The PDK used here is IHP SG13G2 with a modified .lib file: the timing, capacitance and power values were changed, while the .lef, .gds and wire RC files are unchanged. All results below are for the modified .lib, and differ from what the original PDK gives.

$ cat config.mk
export PLATFORM = ihp-sg13g2
export DESIGN_NAME = dds_voice_bank
export DESIGN_NICKNAME = d
export VERILOG_FILES = /design/src/rtl/dds_pkg.sv /design/src/rtl/dds_note_lut.sv /design/src/rtl/dds_voice_bank.sv
export SDC_FILE = /design/constraint.sdc
export NUM_CORES = 1
export LEC_CHECK = 0
export ABC_AREA = 1
export BUFFER_PORTS_ARGS = -buffer_cell sg13g2_buf_2
export CAP_MARGIN = 10
export CELL_PAD_IN_SITES_DETAIL_PLACEMENT = 1
export CELL_PAD_IN_SITES_GLOBAL_PLACEMENT = 1
export CORE_ASPECT_RATIO = 1.2
export CORE_UTILIZATION = 35
export DETAILED_ROUTE_END_ITERATION = 12
export GPL_ROUTABILITY_DRIVEN = 0
export LIB_FILES = /design/modified/sg13g2_stdcell_typ_1p20V_25C.lib
export PLACE_DENSITY = 0.59
export SKIP_CTS_REPAIR_TIMING = 1
export SYNTH_ARGS = -nofsm -noshare
export SYNTH_HDL_FRONTEND = slang
export SYNTH_SLANG_ARGS = --single-unit
$ cat constraint.sdc
create_clock -name CLK -period 2.9 [get_ports CLK]
set_input_delay 0.29 -clock CLK [delete_from_list [all_inputs] [get_ports CLK]]
set_output_delay 0.29 -clock CLK [all_outputs]
set_load 0.005 [all_outputs]
$ cat src/rtl/dds_pkg.sv
// Shared types and reset defaults for the DDS voice bank.
// Waveform codes, per-voice config bundle and scan FSM states.
package dds_pkg;

   localparam logic [2:0] FORM_SAW   = 3'b000;
   localparam logic [2:0] FORM_PULSE = 3'b001;
   localparam logic [2:0] FORM_TRI   = 3'b010;

   localparam logic [7:0] RST_NOTE = 8'd69;
   localparam logic [2:0] RST_FORM = FORM_TRI;
   localparam logic [6:0] RST_PW   = 7'd64;

   typedef enum logic [1:0] {
      ST_IDLE,
      ST_LOOKUP,
      ST_ACC,
      ST_DONE
   } dds_state_e;

   typedef struct packed {
      logic [7:0] note;
      logic [2:0] form;
      logic [6:0] pw;
      logic       gate;
   } voice_cfg_t;

   localparam voice_cfg_t RST_CFG = '{
      note: RST_NOTE,
      form: RST_FORM,
      pw:   RST_PW,
      gate: 1'b0
   };

   // Notes above the MIDI range behave as the top note.
   function automatic logic [7:0] clamp_note(input logic [7:0] n);
      return n[7] ? 8'd127 : n;
   endfunction

endpackage

$ cat src/rtl/dds_note_lut.sv
// MIDI note to phase increment, one register stage.
// Top-octave table built at elaboration; lower octaves by right shift.
module dds_note_lut
   import dds_pkg::*;
#(
   parameter int PHASE_W    = 32,
   parameter int SAMPLE_DIV = 1024,
   parameter int F_CLK_HZ   = 50_000_000
) (
   input  logic               CLK,
   input  logic               RESET_N,
   input  logic [7:0]         note,
   output logic [PHASE_W-1:0] inc
);

   logic [PHASE_W-1:0] base [16];

   // Notes 120..131: 440 Hz * 2^((n-69)/12), scaled to one sample period.
   for (genvar s = 0; s < 12; s++) begin : g_base
      localparam real FREQ =
         440.0 * 2.0 ** ((51.0 + s) / 12.0);
      localparam real INC_R =
         FREQ * (2.0 ** PHASE_W) * SAMPLE_DIV / F_CLK_HZ;
      localparam longint INC_I = longint'(INC_R);
      localparam longint HALF = longint'(1) << (PHASE_W - 1);
      if (s == 11 && INC_I >= HALF) begin : g_too_fast
         $error("dds_note_lut: top note increment too large");
      end
      assign base[s] = INC_I[PHASE_W-1:0];
   end

   for (genvar s = 12; s < 16; s++) begin : g_pad
      assign base[s] = '0;
   end

   logic [7:0]         note_c;
   logic [3:0]         semi;
   logic [3:0]         oct;
   logic [PHASE_W-1:0] inc_d;
   logic [PHASE_W-1:0] inc_q;

   // Split the clamped note into semitone and octave, shift the base.
   always_comb begin
      note_c = clamp_note(note);
      semi   = 4'(note_c % 8'd12);
      oct    = 4'(note_c / 8'd12);
      inc_d  = base[semi] >> (4'd10 - oct);
   end

   // Register the increment so it is stable through the ACC cycle.
   always_ff @(posedge CLK or negedge RESET_N) begin
      if (!RESET_N) begin
         inc_q <= '0;
      end else begin
         inc_q <= inc_d;
      end
   end

   assign inc = inc_q;

endmodule

$ cat src/rtl/dds_voice_bank.sv
// Time-multiplexed polyphonic DDS bank with one shared phase engine.
// Each sample period scans all voices and emits a summed sample.
module dds_voice_bank
   import dds_pkg::*;
#(
   parameter int VOICES     = 4,
   parameter int PHASE_W    = 32,
   parameter int OUT_W      = 16,
   parameter int SAMPLE_DIV = 1024,
   parameter int F_CLK_HZ   = 50_000_000,
   localparam int VW = (VOICES > 1) ? $clog2(VOICES) : 1,
   localparam int MW = OUT_W + $clog2(VOICES)
) (
   input  logic                 CLK,
   input  logic                 RESET_N,
   input  logic                 cfg_we,
   input  logic [VW-1:0]        cfg_voice,
   input  logic [7:0]           cfg_note,
   input  logic [2:0]           cfg_form,
   input  logic [6:0]           cfg_pw,
   input  logic                 cfg_gate,
   output logic                 sample_strobe,
   output logic signed [MW-1:0] mix_out
);

   localparam int CW = $clog2(SAMPLE_DIV);

   localparam logic [OUT_W-1:0] POS =
      {1'b0, {(OUT_W-1){1'b1}}};
   localparam logic [OUT_W-1:0] NEG =
      {1'b1, {(OUT_W-2){1'b0}}, 1'b1};

   if (VOICES < 1 || OUT_W < 8 || OUT_W > PHASE_W ||
       SAMPLE_DIV < 2 * VOICES + 2) begin : g_bad_cfg
      $error("dds_voice_bank: illegal parameter set");
   end

   logic [CW-1:0] div_q, div_d;
   logic          tc;

   voice_cfg_t stg_q [VOICES];
   voice_cfg_t stg_d [VOICES];
   voice_cfg_t act_q [VOICES];
   voice_cfg_t act_d [VOICES];
   voice_cfg_t wr_cfg;

   logic [PHASE_W-1:0] phase_q [VOICES];
   logic [PHASE_W-1:0] phase_d [VOICES];

   dds_state_e state_q, state_d;
   logic [VW-1:0]        vidx_q, vidx_d;
   logic signed [MW-1:0] mix_acc_q, mix_acc_d;
   logic signed [MW-1:0] mix_out_q, mix_out_d;
   logic                 strobe_q, strobe_d;

   voice_cfg_t           cur;
   logic [PHASE_W-1:0]   cur_phase;
   logic [PHASE_W-1:0]   inc;
   logic [OUT_W-1:0]     p;
   logic [OUT_W-1:0]     p2;
   logic [OUT_W-1:0]     tv;
   logic signed [OUT_W-1:0] smp_s;
   logic signed [MW-1:0] smp_x;
   logic signed [MW-1:0] mix_add;
   logic                 last;

   // Sample-period divider; TC starts a scan.
   always_comb begin
      tc    = (div_q == CW'(SAMPLE_DIV - 1));
      div_d = tc ? '0 : div_q + CW'(1);
   end

   // Staging takes writes; active reloads at TC with the write bypassed.
   always_comb begin
      wr_cfg = '{
         note: cfg_note,
         form: cfg_form,
         pw:   cfg_pw,
         gate: cfg_gate
      };
      stg_d = stg_q;
      for (int v = 0; v < VOICES; v++) begin
         if (cfg_we && cfg_voice == VW'(v)) begin
            stg_d[v] = wr_cfg;
         end
      end
      act_d = act_q;
      if (tc) begin
         act_d = stg_d;
      end
   end

   dds_note_lut #(
      .PHASE_W    (PHASE_W),
      .SAMPLE_DIV (SAMPLE_DIV),
      .F_CLK_HZ   (F_CLK_HZ)
   ) u_lut (
      .CLK     (CLK),
      .RESET_N (RESET_N),
      .note    (act_q[vidx_q].note),
      .inc     (inc)
   );

   // Waveform of the voice under scan, taken from its old phase.
   always_comb begin
      cur       = act_q[vidx_q];
      cur_phase = phase_q[vidx_q];
      p         = cur_phase[PHASE_W-1 -: OUT_W];
      p2        = p << 1;
      tv        = p[OUT_W-1] ? ~p2 : p2;
      smp_s     = '0;
      unique case (cur.form)
         FORM_SAW:   smp_s = {~p[OUT_W-1], p[OUT_W-2:0]};
         FORM_PULSE: smp_s =
            (cur_phase[PHASE_W-1 -: 7] < cur.pw) ? POS : NEG;
         FORM_TRI:   smp_s = {~tv[OUT_W-1], tv[OUT_W-2:0]};
         default:    smp_s = '0;
      endcase
      if (!cur.gate) begin
         smp_s = '0;
      end
      smp_x   = MW'(smp_s);
      mix_add = mix_acc_q + smp_x;
      last    = (vidx_q == VW'(VOICES - 1));
   end

   // Scan FSM: LOOKUP/ACC per voice, then publish the mix.
   always_comb begin
      state_d   = state_q;
      vidx_d    = vidx_q;
      mix_acc_d = mix_acc_q;
      mix_out_d = mix_out_q;
      strobe_d  = 1'b0;
      phase_d   = phase_q;
      unique case (state_q)
         ST_IDLE: begin
            if (tc) begin
               state_d   = ST_LOOKUP;
               vidx_d    = '0;
               mix_acc_d = '0;
            end
         end
         ST_LOOKUP: begin
            state_d = ST_ACC;
         end
         ST_ACC: begin
            mix_acc_d = mix_add;
            phase_d[vidx_q] =
               cur.gate ? cur_phase + inc : '0;
            if (last) begin
               state_d   = ST_DONE;
               mix_out_d = mix_add;
               strobe_d  = 1'b1;
            end else begin
               state_d = ST_LOOKUP;
               vidx_d  = vidx_q + VW'(1);
            end
         end
         ST_DONE: begin
            state_d = ST_IDLE;
         end
         default: begin
            state_d = ST_IDLE;
         end
      endcase
   end

   // Divider and voice configuration registers.
   always_ff @(posedge CLK or negedge RESET_N) begin
      if (!RESET_N) begin
         div_q <= '0;
         for (int v = 0; v < VOICES; v++) begin
            stg_q[v] <= RST_CFG;
            act_q[v] <= RST_CFG;
         end
      end else begin
         div_q <= div_d;
         stg_q <= stg_d;
         act_q <= act_d;
      end
   end

   // Scan state, phases and registered outputs.
   always_ff @(posedge CLK or negedge RESET_N) begin
      if (!RESET_N) begin
         state_q   <= ST_IDLE;
         vidx_q    <= '0;
         mix_acc_q <= '0;
         mix_out_q <= '0;
         strobe_q  <= 1'b0;
         for (int v = 0; v < VOICES; v++) begin
            phase_q[v] <= '0;
         end
      end else begin
         state_q   <= state_d;
         vidx_q    <= vidx_d;
         mix_acc_q <= mix_acc_d;
         mix_out_q <= mix_out_d;
         strobe_q  <= strobe_d;
         phase_q   <= phase_d;
      end
   end

   assign sample_strobe = strobe_q;
   assign mix_out       = mix_out_q;

endmodule

$ cat ihp-sg13g2_excerpts/config.mk
# Excerpt of ihp-sg13g2/config.mk
# A value set with ?= is a default, which the design's own settings replace.
export DONT_USE_CELLS += \
sg13g2_lgcp_1 \
sg13g2_sighold \
sg13g2_slgcp_1 \
sg13g2_dfrbp_2
export MIN_ROUTING_LAYER    ?= Metal2
export MAX_ROUTING_LAYER    ?= Metal5
$ cat ihp-sg13g2_excerpts/tech.lef
# Excerpt of ihp-sg13g2/lef/sg13g2_tech.lef
LAYER Metal1
  TYPE ROUTING ;
  DIRECTION HORIZONTAL ;
  PITCH 0.42 ;
  WIDTH 0.16 ;
END Metal1
LAYER Metal2
  TYPE ROUTING ;
  DIRECTION VERTICAL ;
  PITCH 0.48 ;
  WIDTH 0.20 ;
END Metal2
LAYER Metal3
  TYPE ROUTING ;
  DIRECTION HORIZONTAL ;
  PITCH 0.42 ;
  WIDTH 0.20 ;
END Metal3
LAYER Metal4
  TYPE ROUTING ;
  DIRECTION VERTICAL ;
  PITCH 0.48 ;
  WIDTH 0.20 ;
END Metal4
LAYER Metal5
  TYPE ROUTING ;
  DIRECTION HORIZONTAL ;
  PITCH 0.42 ;
  WIDTH 0.20 ;
END Metal5
# Excerpt of ihp-sg13g2/lef/sg13g2_stdcell.lef
SITE CoreSite
  CLASS CORE ;
  SIZE 0.48 BY 3.78 ;
END CoreSite
$ cat ihp-sg13g2_excerpts/setRC.tcl
# Excerpt of ihp-sg13g2/setRC.tcl
# Resistance in kohm and capacitance in pF, per um of wire. Final timing uses extracted values instead.
set_layer_rc -layer Metal2 -resistance 2.53519E-03 -capacitance 1.69121E-04
set_layer_rc -layer Metal3 -resistance 1.54329E-03 -capacitance 1.82832E-04
set_layer_rc -layer Metal4 -resistance 6.31424E-04 -capacitance 1.66454E-04
set_layer_rc -layer Metal5 -resistance 6.84051E-04 -capacitance 8.57431E-05
set_wire_rc -signal -resistance 2.07259E-03 -capacitance 1.73072E-04
set_wire_rc -clock -resistance 2.48603E-03 -capacitance 1.44812E-04
$ cat ihp-sg13g2_excerpts/modified/cells.lib
/* modified .lib (not the original values) */
/* An excerpt, not the whole library; the values are the modified ones that the flow read. Cells:
   for some kinds of gate, the type with the most total area after synthesis. Some cells of the
   worst setup path after layout are included. Some of that path's arcs have their delay table, with
   only the index points near the path's slews and loads. Where several tables fit an arc's edges,
   the slowest sets its delay; tables that set no delay on this path are left out. Further tables
   are examples, with their first few index points only. Everything else is left out. */
/* /design/modified/sg13g2_stdcell_typ_1p20V_25C.lib (modified) */
library (sg13g2_stdcell_typ_1p20V_25C) {
  delay_model : table_lookup;
  capacitive_load_unit (1,pf);
  leakage_power_unit : "1pW";
  time_unit : "1ns";
  voltage_unit : "1V";
  nom_voltage : 1.2;
  power_lut_template (POWER_7x7ds1) {
    variable_1 : input_transition_time;
    variable_2 : total_output_net_capacitance;
  }
  lu_table_template (TIMING_DELAY_7x7ds1) {
    variable_1 : input_net_transition;
    variable_2 : total_output_net_capacitance;
  }
  power_lut_template (passive_POWER_7x1ds1) {
    variable_1 : input_transition_time;
  }
  cell (sg13g2_a21oi_1) {
    area : 9.072;
    cell_leakage_power : 85.8578;
    pin (Y) {
      direction : "output";
      function : "!((A1*A2)+B1)";
      max_capacitance : 0.3;
      internal_power () {
        related_pin : "B1";
        rise_power (POWER_7x7ds1) {
          index_1 ("0.0186, 0.0966, 0.174");
          index_2 ("0.001, 0.0234, 0.039");
          values ( \
            "0.00156539, 0.00187772, 0.00184891", \
            "0.0015239, 0.00170401, 0.00173753", \
            "0.0016314, 0.00165057, 0.00169211" \
          );
        }
      }
    }
    pin (A1) {
      direction : "input";
      capacitance : 0.00298378;
    }
    pin (A2) {
      direction : "input";
      capacitance : 0.003019;
    }
    pin (B1) {
      direction : "input";
      capacitance : 0.00284951;
    }
  }
  cell (sg13g2_a22oi_1) {
    area : 10.8486;
    pin (Y) {
      direction : "output";
      function : "!((A1*A2)+(B1*B2))";
      max_capacitance : 0.3;
      timing () {
        related_pin : "B2";
        timing_sense : negative_unate;
        timing_type : combinational;
        when : "(A1 * !A2)";
        cell_fall (TIMING_DELAY_7x7ds1) {
          index_1 ("0.0186, 0.0966");
          index_2 ("0.001, 0.0234");
          values ( \
            "0.0269901, 0.100236", \
            "0.0466832, 0.132927" \
          );
        }
      }
    }
    pin (A1) {
      direction : "input";
      capacitance : 0.00307257;
    }
    pin (A2) {
      direction : "input";
      capacitance : 0.00306473;
    }
    pin (B1) {
      direction : "input";
      capacitance : 0.00300749;
    }
    pin (B2) {
      direction : "input";
      capacitance : 0.00298524;
    }
  }
  cell (sg13g2_and2_1) {
    area : 9.072;
    cell_leakage_power : 155.499;
    pin (X) {
      direction : "output";
      function : "(A*B)";
      max_capacitance : 0.3;
      timing () {
        related_pin : "A";
        timing_sense : positive_unate;
        timing_type : combinational;
        cell_rise (TIMING_DELAY_7x7ds1) {
          index_1 ("0.0186, 0.0966, 0.174");
          index_2 ("0.001, 0.0234");
          values ( \
            "0.0828719, 0.168853", \
            "0.123109, 0.210306", \
            "0.149514, 0.237744" \
          );
        }
      }
    }
    pin (A) {
      direction : "input";
      capacitance : 0.00287309;
    }
    pin (B) {
      direction : "input";
      capacitance : 0.00286582;
    }
  }
  cell (sg13g2_buf_1) {
    area : 7.2576;
    cell_leakage_power : 116.936;
    pin (X) {
      direction : "output";
      function : "A";
      max_capacitance : 0.3;
      timing () {
        related_pin : "A";
        timing_sense : positive_unate;
        timing_type : combinational;
        cell_rise (TIMING_DELAY_7x7ds1) {
          index_1 ("0.0186, 0.0966, 0.174, 0.3294");
          index_2 ("0.001, 0.0234, 0.039");
          values ( \
            "0.0477129, 0.110702, 0.152535", \
            "0.0796553, 0.143259, 0.18516", \
            "0.0996365, 0.163948, 0.205769", \
            "0.127592, 0.194596, 0.236339" \
          );
        }
      }
    }
    pin (A) {
      direction : "input";
      capacitance : 0.00244446;
    }
  }
  cell (sg13g2_dfrbpq_1) {
    area : 48.9888;
    cell_leakage_power : 321.625;
    pin (Q) {
      direction : "output";
      function : "IQ";
      max_capacitance : 0.3;
    }
    pin (CLK) {
      direction : "input";
      capacitance : 0.00243732;
      internal_power () {
        rise_power (passive_POWER_7x1ds1) {
          index_1 ("0.0186, 0.0966");
          values ( \
            "0.0082851, 0.00799537" \
          );
        }
      }
    }
    pin (D) {
      direction : "input";
      capacitance : 0.00124927;
    }
    pin (RESET_B) {
      direction : "input";
      capacitance : 0.00447626;
    }
    ff (IQ,IQN) {
      clear : "RESET_B'";
      clocked_on : "CLK";
      next_state : "D";
    }
  }
  cell (sg13g2_dfrbpq_2) {
    area : 50.8032;
    pin (Q) {
      direction : "output";
      function : "IQ";
      max_capacitance : 0.6;
      timing () {
        related_pin : "CLK";
        timing_sense : non_unate;
        timing_type : rising_edge;
        cell_rise (TIMING_DELAY_7x7ds1) {
          index_1 ("0.0186, 0.0966");
          index_2 ("0.0468, 0.078, 0.1296");
          values ( \
            "0.165079, 0.195135, 0.244544", \
            "0.190982, 0.221015, 0.270489" \
          );
        }
      }
    }
    pin (CLK) {
      direction : "input";
      capacitance : 0.00244557;
    }
    pin (D) {
      direction : "input";
      capacitance : 0.00125249;
    }
    pin (RESET_B) {
      direction : "input";
      capacitance : 0.00451503;
    }
    ff (IQ,IQN) {
      clear : "RESET_B'";
      clocked_on : "CLK";
      next_state : "D";
    }
  }
  cell (sg13g2_inv_1) {
    area : 5.4432;
    cell_leakage_power : 56.7029;
    pin (Y) {
      direction : "output";
      function : "!(A)";
      max_capacitance : 0.3;
    }
    pin (A) {
      direction : "input";
      capacitance : 0.00306817;
    }
  }
  cell (sg13g2_inv_8) {
    area : 18.144;
    pin (Y) {
      direction : "output";
      function : "!(A)";
      max_capacitance : 2.4;
      timing () {
        related_pin : "A";
        timing_sense : negative_unate;
        timing_type : combinational;
        cell_rise (TIMING_DELAY_7x7ds1) {
          index_1 ("0.0186, 0.0966, 0.174");
          index_2 ("0.001, 0.1872");
          values ( \
            "0.0117588, 0.0609321", \
            "0.0216357, 0.0914508", \
            "0.0263544, 0.115677" \
          );
        }
      }
    }
    pin (A) {
      direction : "input";
      capacitance : 0.0240222;
    }
  }
  cell (sg13g2_mux2_1) {
    area : 18.144;
    cell_leakage_power : 229.095;
    pin (X) {
      direction : "output";
      function : "(!S*A0)+(S*A1)";
      max_capacitance : 0.3;
      timing () {
        related_pin : "A0";
        timing_sense : positive_unate;
        timing_type : combinational;
        cell_rise (TIMING_DELAY_7x7ds1) {
          index_1 ("0.0186, 0.0966");
          index_2 ("0.001, 0.0234");
          values ( \
            "0.068431, 0.1296", \
            "0.0991918, 0.160649" \
          );
        }
      }
    }
    pin (A0) {
      direction : "input";
      capacitance : 0.00291958;
    }
    pin (A1) {
      direction : "input";
      capacitance : 0.00302884;
    }
    pin (S) {
      direction : "input";
      capacitance : 0.00530283;
    }
  }
  cell (sg13g2_nand2_1) {
    area : 7.2576;
    cell_leakage_power : 54.4346;
    pin (Y) {
      direction : "output";
      function : "!(A*B)";
      max_capacitance : 0.3;
    }
    pin (A) {
      direction : "input";
      capacitance : 0.00291479;
    }
    pin (B) {
      direction : "input";
      capacitance : 0.0030079;
    }
  }
  cell (sg13g2_nand2_2) {
    area : 10.8864;
    pin (Y) {
      direction : "output";
      function : "!(A*B)";
      max_capacitance : 0.6;
      timing () {
        related_pin : "B";
        timing_sense : negative_unate;
        timing_type : combinational;
        cell_rise (TIMING_DELAY_7x7ds1) {
          index_1 ("0.0186, 0.0966");
          index_2 ("0.001, 0.0468, 0.078");
          values ( \
            "0.0211669, 0.0776792, 0.115054", \
            "0.0419445, 0.114813, 0.153329" \
          );
        }
      }
    }
    pin (A) {
      direction : "input";
      capacitance : 0.00564754;
    }
    pin (B) {
      direction : "input";
      capacitance : 0.00577026;
    }
  }
  cell (sg13g2_nor2_1) {
    area : 7.2576;
    cell_leakage_power : 52.2418;
    pin (Y) {
      direction : "output";
      function : "!(A+B)";
      max_capacitance : 0.3;
      internal_power () {
        related_pin : "B";
        rise_power (POWER_7x7ds1) {
          index_1 ("0.0186, 0.0966");
          index_2 ("0.001, 0.0234");
          values ( \
            "0.00154586, 0.001835", \
            "0.00148813, 0.00165971" \
          );
        }
      }
    }
    pin (A) {
      direction : "input";
      capacitance : 0.00291905;
    }
    pin (B) {
      direction : "input";
      capacitance : 0.0028023;
    }
  }
  cell (sg13g2_nor2_2) {
    area : 10.8864;
    pin (Y) {
      direction : "output";
      function : "!(A+B)";
      max_capacitance : 0.3;
      timing () {
        related_pin : "A";
        timing_sense : negative_unate;
        timing_type : combinational;
        cell_rise (TIMING_DELAY_7x7ds1) {
          index_1 ("0.0186, 0.0966, 0.174");
          index_2 ("0.0234, 0.039");
          values ( \
            "0.0934586, 0.133373", \
            "0.12047, 0.161085", \
            "0.141442, 0.184426" \
          );
        }
      }
    }
    pin (A) {
      direction : "input";
      capacitance : 0.00557119;
    }
    pin (B) {
      direction : "input";
      capacitance : 0.00538015;
    }
  }
  cell (sg13g2_o21ai_1) {
    area : 9.072;
    cell_leakage_power : 81.0496;
    pin (Y) {
      direction : "output";
      function : "!((A1+A2)*B1)";
      max_capacitance : 0.3;
      timing () {
        related_pin : "A1";
        timing_sense : negative_unate;
        timing_type : combinational;
        cell_rise (TIMING_DELAY_7x7ds1) {
          index_1 ("0.0186, 0.0966, 0.174");
          index_2 ("0.001, 0.0234");
          values ( \
            "0.0695152, 0.232572", \
            "0.0991622, 0.266273", \
            "0.118439, 0.295116" \
          );
        }
      }
    }
    pin (A1) {
      direction : "input";
      capacitance : 0.00320297;
    }
    pin (A2) {
      direction : "input";
      capacitance : 0.00317357;
    }
    pin (B1) {
      direction : "input";
      capacitance : 0.00304915;
    }
  }
  cell (sg13g2_or2_1) {
    area : 9.072;
    cell_leakage_power : 70.0859;
    pin (X) {
      direction : "output";
      function : "(A+B)";
      max_capacitance : 0.3;
      timing () {
        related_pin : "A";
        timing_sense : positive_unate;
        timing_type : combinational;
        cell_rise (TIMING_DELAY_7x7ds1) {
          index_1 ("0.0186, 0.0966");
          index_2 ("0.001, 0.0234, 0.039");
          values ( \
            "0.0518574, 0.112554, 0.152512", \
            "0.086048, 0.147226, 0.187233" \
          );
        }
      }
    }
    pin (A) {
      direction : "input";
      capacitance : 0.00212313;
    }
    pin (B) {
      direction : "input";
      capacitance : 0.00197552;
    }
  }
  cell (sg13g2_xnor2_1) {
    area : 14.5152;
    cell_leakage_power : 175.29;
    pin (Y) {
      direction : "output";
      function : "!(A^B)";
      max_capacitance : 0.3;
      timing () {
        related_pin : "A";
        timing_sense : non_unate;
        timing_type : combinational;
        cell_rise (TIMING_DELAY_7x7ds1) {
          index_1 ("0.0186, 0.0966, 0.174");
          index_2 ("0.001, 0.0234");
          values ( \
            "0.0592917, 0.203192", \
            "0.0893122, 0.238255", \
            "0.107961, 0.26854" \
          );
        }
      }
    }
    pin (A) {
      direction : "input";
      capacitance : 0.00685858;
    }
    pin (B) {
      direction : "input";
      capacitance : 0.00620774;
    }
  }
}
# results with the modified .lib
# After elaboration in Yosys (flattened, before gate mapping)
# Memory sizes are Yosys's and may differ from the RTL's.
# Cells that the tools add are included.
# W data, S select, Z words.
dict set report op_classes {
  magnitude_cmp 4
  n_bitwise 5
  add_sub_neg 5
  n_div 2
  eq_ne 12
  muxes 32
  n_shift 1
  reduce_logical 12
}
# cell n
set ops {}
lappend ops {{$mux W32} 6}
lappend ops {{$bwmux W128} 1}
lappend ops {{$mux W19} 6}
lappend ops {{$bmux W32 S2} 1}
lappend ops {{$demux W32 S2} 1}
lappend ops {{$mux W16} 3}
lappend ops {{$pmux W16 S3} 1}
lappend ops {{$bmux W19 S2} 1}
lappend ops {{$pmux W18 S2} 1}
lappend ops {{$add A32 B32 Y32} 1}
lappend ops {{$shr A32 B4 Y32} 1}
lappend ops {{$add A18 B16 Y18} 1}
lappend ops {{$mux W18} 1}
lappend ops {{$not A16 Y16} 1}
lappend ops {{$add A10 B1 Y10 const B} 1}
lappend ops {{$eq A10 B10 Y1 const B} 1}
lappend ops {{$eq A2 B2 Y1 const B} 5}
lappend ops {{$mux W10} 1}
lappend ops {{$div A8 B4 Y8 const B} 1}
lappend ops {{$mod A8 B4 Y8 const B} 1}
lappend ops {{$mux W2} 4}
lappend ops {{$pmux W2 S4} 1}
lappend ops {{$lt A7 B7 Y1} 1}
lappend ops {{$mux W7} 1}
lappend ops {{20 further kinds} 30}
dict set report totals {
  ff_bits 363
  n_memories 1
  out_inout_bits 19
  romBits 512
  in_bits 24
  wordCells 117
}
# name depth word_bits read_ports rd_ports_with_merged_regs wr line_no
set mem_list {}
lappend mem_list {{(no name shown)} 16 32 1 0 0 dds_note_lut.sv:47} ;# inc_d = base[semi] >> (4'd10 - oct);

# Depth between registers and ports, before layout
dict set report logic_depth {
  word_depth 11
  mapped_depth 44
}

# Modules after synthesis
# Synthesis repeated with hierarchy kept, for this count alone.
dict set report unflattened {
  cells_unflattened 2295
  area_unflattened_um2 35084.1
}
# mod area_each_um2 n_inst cells_each
set by_module_without_submodules {}
lappend by_module_without_submodules {dds_voice_bank 29590.2 1 1828}
lappend by_module_without_submodules {dds_note_lut 5493.9 1 467}

# Worst setup path before layout
# OpenSTA, ideal clock, no wires.
dict set report synth_path {
  path_type {register to register}
  from {reg vidx_q[1]}
  to {reg u_lut.inc_q[19], in the netlist u_lut.inc[19]}
  setup_time_ps 88
  arrival_ps 2177
  n_path_buf 5
  required_time_ps 2812
  path_stages_with_launch 34
  period_less_slack_ps 2265
  slack_ps 635
  cell_sequence {dfrbpq_1 > buf_16 > inv_8 > nor2_2 > buf_8 > buf_16 > buf_8 > a22oi_1 > nand2_2 > nor2_2 > o21ai_1 > nand2_2 > nand2_2 > o21ai_1 > nand2b_1 > nand2_2 > nand3_1 > nand2_2 > nor2b_2 > buf_8 > inv_8 > nand2_2 > nand2_2 > inv_8 > nor2_2 > nor2_2 > nand2b_2 > o21ai_1 > a21oi_2 > mux2_2 > nor2_2 > a21oi_2 > nand2b_1 > o21ai_1}
}
dict set report synth_via {
  elab_chain_cells 11
  elab_cells_between_ends 13
  classes_between {add/sub: 1; div: 2; shift: 1; mux: 6; bitwise: 2; memory: 1}
}
# item line_no
set synth_lines {}
lappend synth_lines {{start, declared} dds_voice_bank.sv:51} ;# logic [VW-1:0] vidx_q, vidx_d;
lappend synth_lines {{start signal, assigned} dds_voice_bank.sv:196} ;# vidx_q <= vidx_d;
lappend synth_lines {{$not A2 Y3 (not written as such) *} dds_voice_bank.sv:100} ;# .note (act_q[vidx_q].note),
lappend synth_lines {{$bmux W19 S2 *} dds_voice_bank.sv:100}
lappend synth_lines {{$mux W19 * (2 in series)} --}
lappend synth_lines {{$mux W7 *} dds_pkg.sv:36} ;# return n[7] ? 8'd127 : n;
lappend synth_lines {{$mod A8 B4 Y8} dds_note_lut.sv:45} ;# semi = 4'(note_c % 8'd12);
lappend synth_lines {{$not A4 Y5 (not written as such)} dds_note_lut.sv:47}
lappend synth_lines {{$mem_v2 Z16 W32} --}
lappend synth_lines {{$mux W32 (not written as such) (2 in series)} dds_note_lut.sv:47}
lappend synth_lines {{$shr A32 B4 Y32 *} dds_note_lut.sv:47}
lappend synth_lines {{named net u_lut.inc_d[19]} dds_note_lut.sv:39} ;# logic [PHASE_W-1:0] inc_d;
lappend synth_lines {{end signal, assigned} dds_note_lut.sv:55} ;# inc_q <= inc_d;
lappend synth_lines {{end, declared} dds_note_lut.sv:40} ;# logic [PHASE_W-1:0] inc_q;
# Mark *: on every way through the listed nets, which the timed path passes. The rest lies on a longest branch. The select of a mux whose other input is x is not followed.
# A chain may end at the register's enable or synchronous reset.

# Worst setup path in the final report
dict set report layout_path {
  from {reg vidx_q[0]}
  to {reg u_lut.inc_q[20], in the netlist u_lut.inc[20]}
}
# Same word-level chain as after synthesis.

# The excerpt's cells in the synthesized netlist
# lib_cell n area_um2
set synth_cells_by_type {}
lappend synth_cells_by_type {dfrbpq_1 362 17733.9}
lappend synth_cells_by_type {nor2_1 331 2402.3}
lappend synth_cells_by_type {a21oi_1 254 2304.3}
lappend synth_cells_by_type {nand2_1 302 2191.8}
lappend synth_cells_by_type {o21ai_1 152 1378.9}
lappend synth_cells_by_type {a22oi_1 97 1052.3}
lappend synth_cells_by_type {mux2_1 55 997.9}
lappend synth_cells_by_type {inv_1 174 947.1}
lappend synth_cells_by_type {buf_1 109 791.1}
lappend synth_cells_by_type {nand2_2 66 718.5}
lappend synth_cells_by_type {xnor2_1 30 435.5}
lappend synth_cells_by_type {nor2_2 33 359.3}
lappend synth_cells_by_type {inv_8 5 90.7}
lappend synth_cells_by_type {and2_1 8 72.6}
lappend synth_cells_by_type {or2_1 2 18.1}
lappend synth_cells_by_type {{other types (25)} 309 3793.9}
lappend synth_cells_by_type {total 2289 35288.2}

# Cell delays on the worst setup path of the routed design
# Extracted parasitics: loads include the wires, and delays are computed at the effective capacitance, not at the whole load.
dict set report layout_path_start {
  path_type {register to register}
  launch_clock_arrival_ns 0.2711
}
# lib_cell arc edge_in_out wire_delay_in_ns in_slew_ns fanout load_pF arc_delay_ns out_arrival_ns
set layout_arcs {}
lappend layout_arcs {dfrbpq_2 CLK->Q rise->rise 0.0000 0.0233 8 0.0639 0.1822 0.4534}
lappend layout_arcs {inv_8 A->Y rise->fall 0.0015 0.0937 2 0.0120 0.0256 0.4804}
lappend layout_arcs {nor2_2 A->Y fall->rise 0.0001 0.0166 5 0.0331 0.1171 0.5977}
lappend layout_arcs {buf_1 A->X rise->rise 0.0008 0.1341 2 0.0084 0.1105 0.7090}
lappend layout_arcs {a22oi_1 B2->Y rise->fall 0.0001 0.0443 1 0.0070 0.0540 0.7631}
lappend layout_arcs {nand2_2 B->Y fall->rise 0.0000 0.0669 5 0.0296 0.0754 0.8385}
lappend layout_arcs {nor2_2 A->Y rise->fall 0.0006 0.0672 3 0.0155 0.0557 0.8947}
lappend layout_arcs {o21ai_1 A1->Y fall->rise 0.0002 0.0377 2 0.0126 0.1613 1.0561}
lappend layout_arcs {nand2_2 A->Y rise->fall 0.0002 0.1597 2 0.0162 0.0903 1.1466}
lappend layout_arcs {nand2_2 A->Y fall->rise 0.0001 0.0686 1 0.0060 0.0354 1.1821}
lappend layout_arcs {o21ai_1 B1->Y rise->fall 0.0001 0.0272 3 0.0148 0.0960 1.2782}
lappend layout_arcs {nand2b_1 A_N->Y fall->fall 0.0001 0.1094 1 0.0061 0.1032 1.3815}
lappend layout_arcs {{[... 4 more ...]} -- -- -- -- -- -- -- --}
lappend layout_arcs {inv_8 A->Y fall->rise 0.0005 0.0669 7 0.0288 0.0271 1.7120}
lappend layout_arcs {nand2_2 A->Y rise->fall 0.0001 0.0214 3 0.0179 0.0567 1.7688}
lappend layout_arcs {nand2_2 A->Y fall->rise 0.0001 0.0629 2 0.0104 0.0406 1.8095}
lappend layout_arcs {nand2_2 A->Y rise->fall 0.0001 0.0335 6 0.0438 0.1110 1.9206}
lappend layout_arcs {buf_1 A->X fall->fall 0.0007 0.1270 6 0.0332 0.1653 2.0866}
lappend layout_arcs {o21ai_1 A1->Y fall->rise 0.0006 0.1047 2 0.0232 0.2673 2.3545}
lappend layout_arcs {a21oi_2 A2->Y rise->fall 0.0006 0.2650 1 0.0082 0.0957 2.4508}
lappend layout_arcs {inv_2 A->Y fall->rise 0.0001 0.0555 2 0.0105 0.0300 2.4809}
lappend layout_arcs {a21oi_2 A1->Y rise->fall 0.0001 0.0245 2 0.0097 0.0443 2.5253}
lappend layout_arcs {nor2_1 B->Y fall->rise 0.0002 0.0457 1 0.0095 0.0839 2.6094}
lappend layout_arcs {a21oi_2 B1->Y rise->fall 0.0002 0.0886 2 0.0102 0.0414 2.6509}
lappend layout_arcs {o21ai_1 A2->Y fall->rise 0.0002 0.0471 1 0.0099 0.1382 2.7893}
dict set report layout_capture {
  arrival_ns 2.7895
  required_time_ns 3.0605
  slack_ns 0.2709
}

# results with the modified .lib
==> results.ini <==
[global_routing]
grt_max_degree=9
grt_busiest_layer=Metal2
grt_use_metal4=0.000204
grt_pass1_vias=16747
grt_pass1_wl_um=117000
use_metal2=0.204
use_metal3=0.119
grt.total_usage=0.0787
antenna_found_initial=1
grt_overflow_total=0

[clock_tree]
clkLatencyLatePin_ns=0.28
cts.sinks=362
cts_buffer_depth=3
numCtsBuffers=55
htree_levels=3
cts_root_buf=buf_16
clk_pin_slew_worst_paths_ns=0.02
cts_tree=done

[floorplanning]
fp.dieArea_um2=124000
rows=91
fp.coreArea_um2=99600
die_w_um=325
die_h_um=383
pin_count=43
tap_cells=0
start_util=0.354

[placement]
place_area_um2=35800
dp.final_hpwl_um=60000
numPortBuffers=42

[drt]
drt_wl_total_um=75500
initialDrtViolationCount=753
avgViaCountPerCell=6.39
post_drt_wl_per_cell_um=30.5
drc=0
num_vias=15842
final_antenna_net_count=0
drt_pass1_iterations=5

[hold_path]
hold_class=reg -> reg

[timing]
fin_skew_ns=0.0114
max_freq_mhz=380
worstMarginPinSlew_ns=0.337
period_share=0.907
slew_viol_final=0
setup_viol=0
hold_slack_ns=0.184
post-route-min-period_ns=2.63
hold_violations=0
relSlewSlack=0.866
rsz0062_at_grt=true
drv_fanout=0
totalNegativeSetupSlack_ns=0

[logic_synthesis]
synthesis.nets=2313
netlist_area_um2=35300
syn_inst=2289
synthFlopType=dfrbpq_1
ys_types=40
ys_seq_area_frac=0.503
ys_ff_latch=362
avgSynthCellArea_um2=15.4
ys_warn_count=1

[critical_path]
worstSetupStartpointType=register
critPathArrivalTime_ns=2.79
critPathCaptureType=register
path_class=reg -> reg
critPathRequiredTime_ns=3.06
crit_fanout=8

[power_and_ir_drop]
peakVddDrop_mv=3.69
p_total_mw=10.3
p_leak_nw=3600
powerDensity_nw_per_um2=267

[run_status]
outcome=complete, no violations

[finish]
fin_util=0.387
nNetsFinal=2502
fin_area_um2=38500
diodes=0
area_growth_pct=9.14
drive_gt1_frac=0.121

[flow_run]
maxCapViolCount=0

-- report_power, final --
| part | switching [mW] | internal [mW] |
|---|---|---|
| logic | 0.873 | 0.388 |
| clock network | 1.49 | 2.00 |
| registers | 0.113 | 5.40 |
-- layout by cell type (no fill, tap or decap), types with 45 or more instances in the layout --
master / n
a21oi_1: 254
a22oi_1: 97
buf_1: 215
buf_16: 58
buf_2: 67
dfrbpq_1: 360
inv_1: 174
mux2_1: 55
nand2_1: 302
nand2_2: 66
nand3_1: 57
nor2_1: 331
nor2b_1: 45
o21ai_1: 152
-- metal layers --
layer   part of all wire  wire (um)
Metal2              0.56      42600
Metal4             0.013       1010
Metal3              0.42      31900
Metal5                 0          0
-- cell type report --
| cell class | count | area [um2] |
|---|---|---|
| Inverter | 194 | 1150 |
| Fill cell | 6983 | 61000 |
| Clock buffer | 58 | 2630 |
| Multi-Input combinational cell | 1577 | 14700 |
| Sequential cell | 362 | 17700 |
| Timing Repair Buffer | 288 | 2260 |
-- logic make-up after synthesis --
family,synth area share
buf+inv,0.0802
simple gates,0.205
compound gates,0.164
flops,0.503
xor+xnor,0.0202
mux,0.0288
-- registers in the layout (all words and copies together), names as in the netlist --
signal,flops
stg_q,76
act_q,76
mix_acc_q,18
mix_out,18
div_q,10
sample_strobe,1
u_lut.inc,31
phase_q,128
vidx_q,2
state_q,2
-- stage by stage --
| step | instances | setup slack (ns) |
|---|---|---|
| 2_1_floorplan | 2289 | 0.635 |
| 3_3_place_gp | 2417 | 0.128 |
| 3_5_place_dp | 2417 | 0.0315 |
| 4_1_cts | 2475 | 0.0227 |
| 5_1_grt | 2479 | -0.00957 |
| 6_report | 2479 | 0.271 |
-- cell usage after synthesis (17+ instances only) --
| cell | number | area, um2 |
|---|---|---|
| buf_8 | 17 | 401 |
| buf_1 | 109 | 791 |
| nor2b_1 | 45 | 408 |
| xnor2_1 | 30 | 435 |
| nand2_2 | 66 | 719 |
| a21oi_1 | 254 | 2300 |
| mux2_1 | 55 | 998 |
| nand2b_1 | 29 | 263 |
| nor2_2 | 33 | 359 |
| a22oi_1 | 97 | 1050 |
| a21oi_2 | 36 | 523 |
| inv_1 | 174 | 947 |
| a21o_1 | 29 | 368 |
| dfrbpq_1 | 362 | 17700 |
| nor2_1 | 331 | 2400 |
| nand2_1 | 302 | 2190 |
| xor2_1 | 19 | 276 |
| nand3_1 | 57 | 517 |
| o21ai_1 | 152 | 1380 |
-- worst max-delay path, stage by stage, from the launching register on --
cell and delay [ns]:
dfrbpq_2 0.18, inv_8 0.03, nor2_2 0.12, buf_1 0.11
a22oi_1 0.05, nand2_2 0.08, nor2_2 0.06, o21ai_1 0.16
nand2_2 0.09, nand2_2 0.04, o21ai_1 0.10, nand2b_1 0.10
nand2_2 0.03, nand3_1 0.14, nand2_2 0.06, nor2b_2 0.07
inv_8 0.03, nand2_2 0.06, nand2_2 0.04, nand2_2 0.11
buf_1 0.17, o21ai_1 0.27, a21oi_2 0.10, inv_2 0.03
a21oi_2 0.04, nor2_1 0.08, a21oi_2 0.04, o21ai_1 0.14
-- path summary, 6_finish.rpt --
kind                            from            end  slack (ns)  cells after the start
max in group asynchronous    RESET_N      stg_q[18]        1.76                      6
max                        vidx_q[0]  u_lut.inc[20]        0.27                     27
min in group asynchronous    RESET_N       div_q[0]        0.25                      1
max reg2reg                vidx_q[0]  u_lut.inc[20]        0.27                     27
min reg2reg                 div_q[0]       div_q[0]        0.18                      1
min                         div_q[0]       div_q[0]        0.18                      1
(Power assumes the default switching activity.)
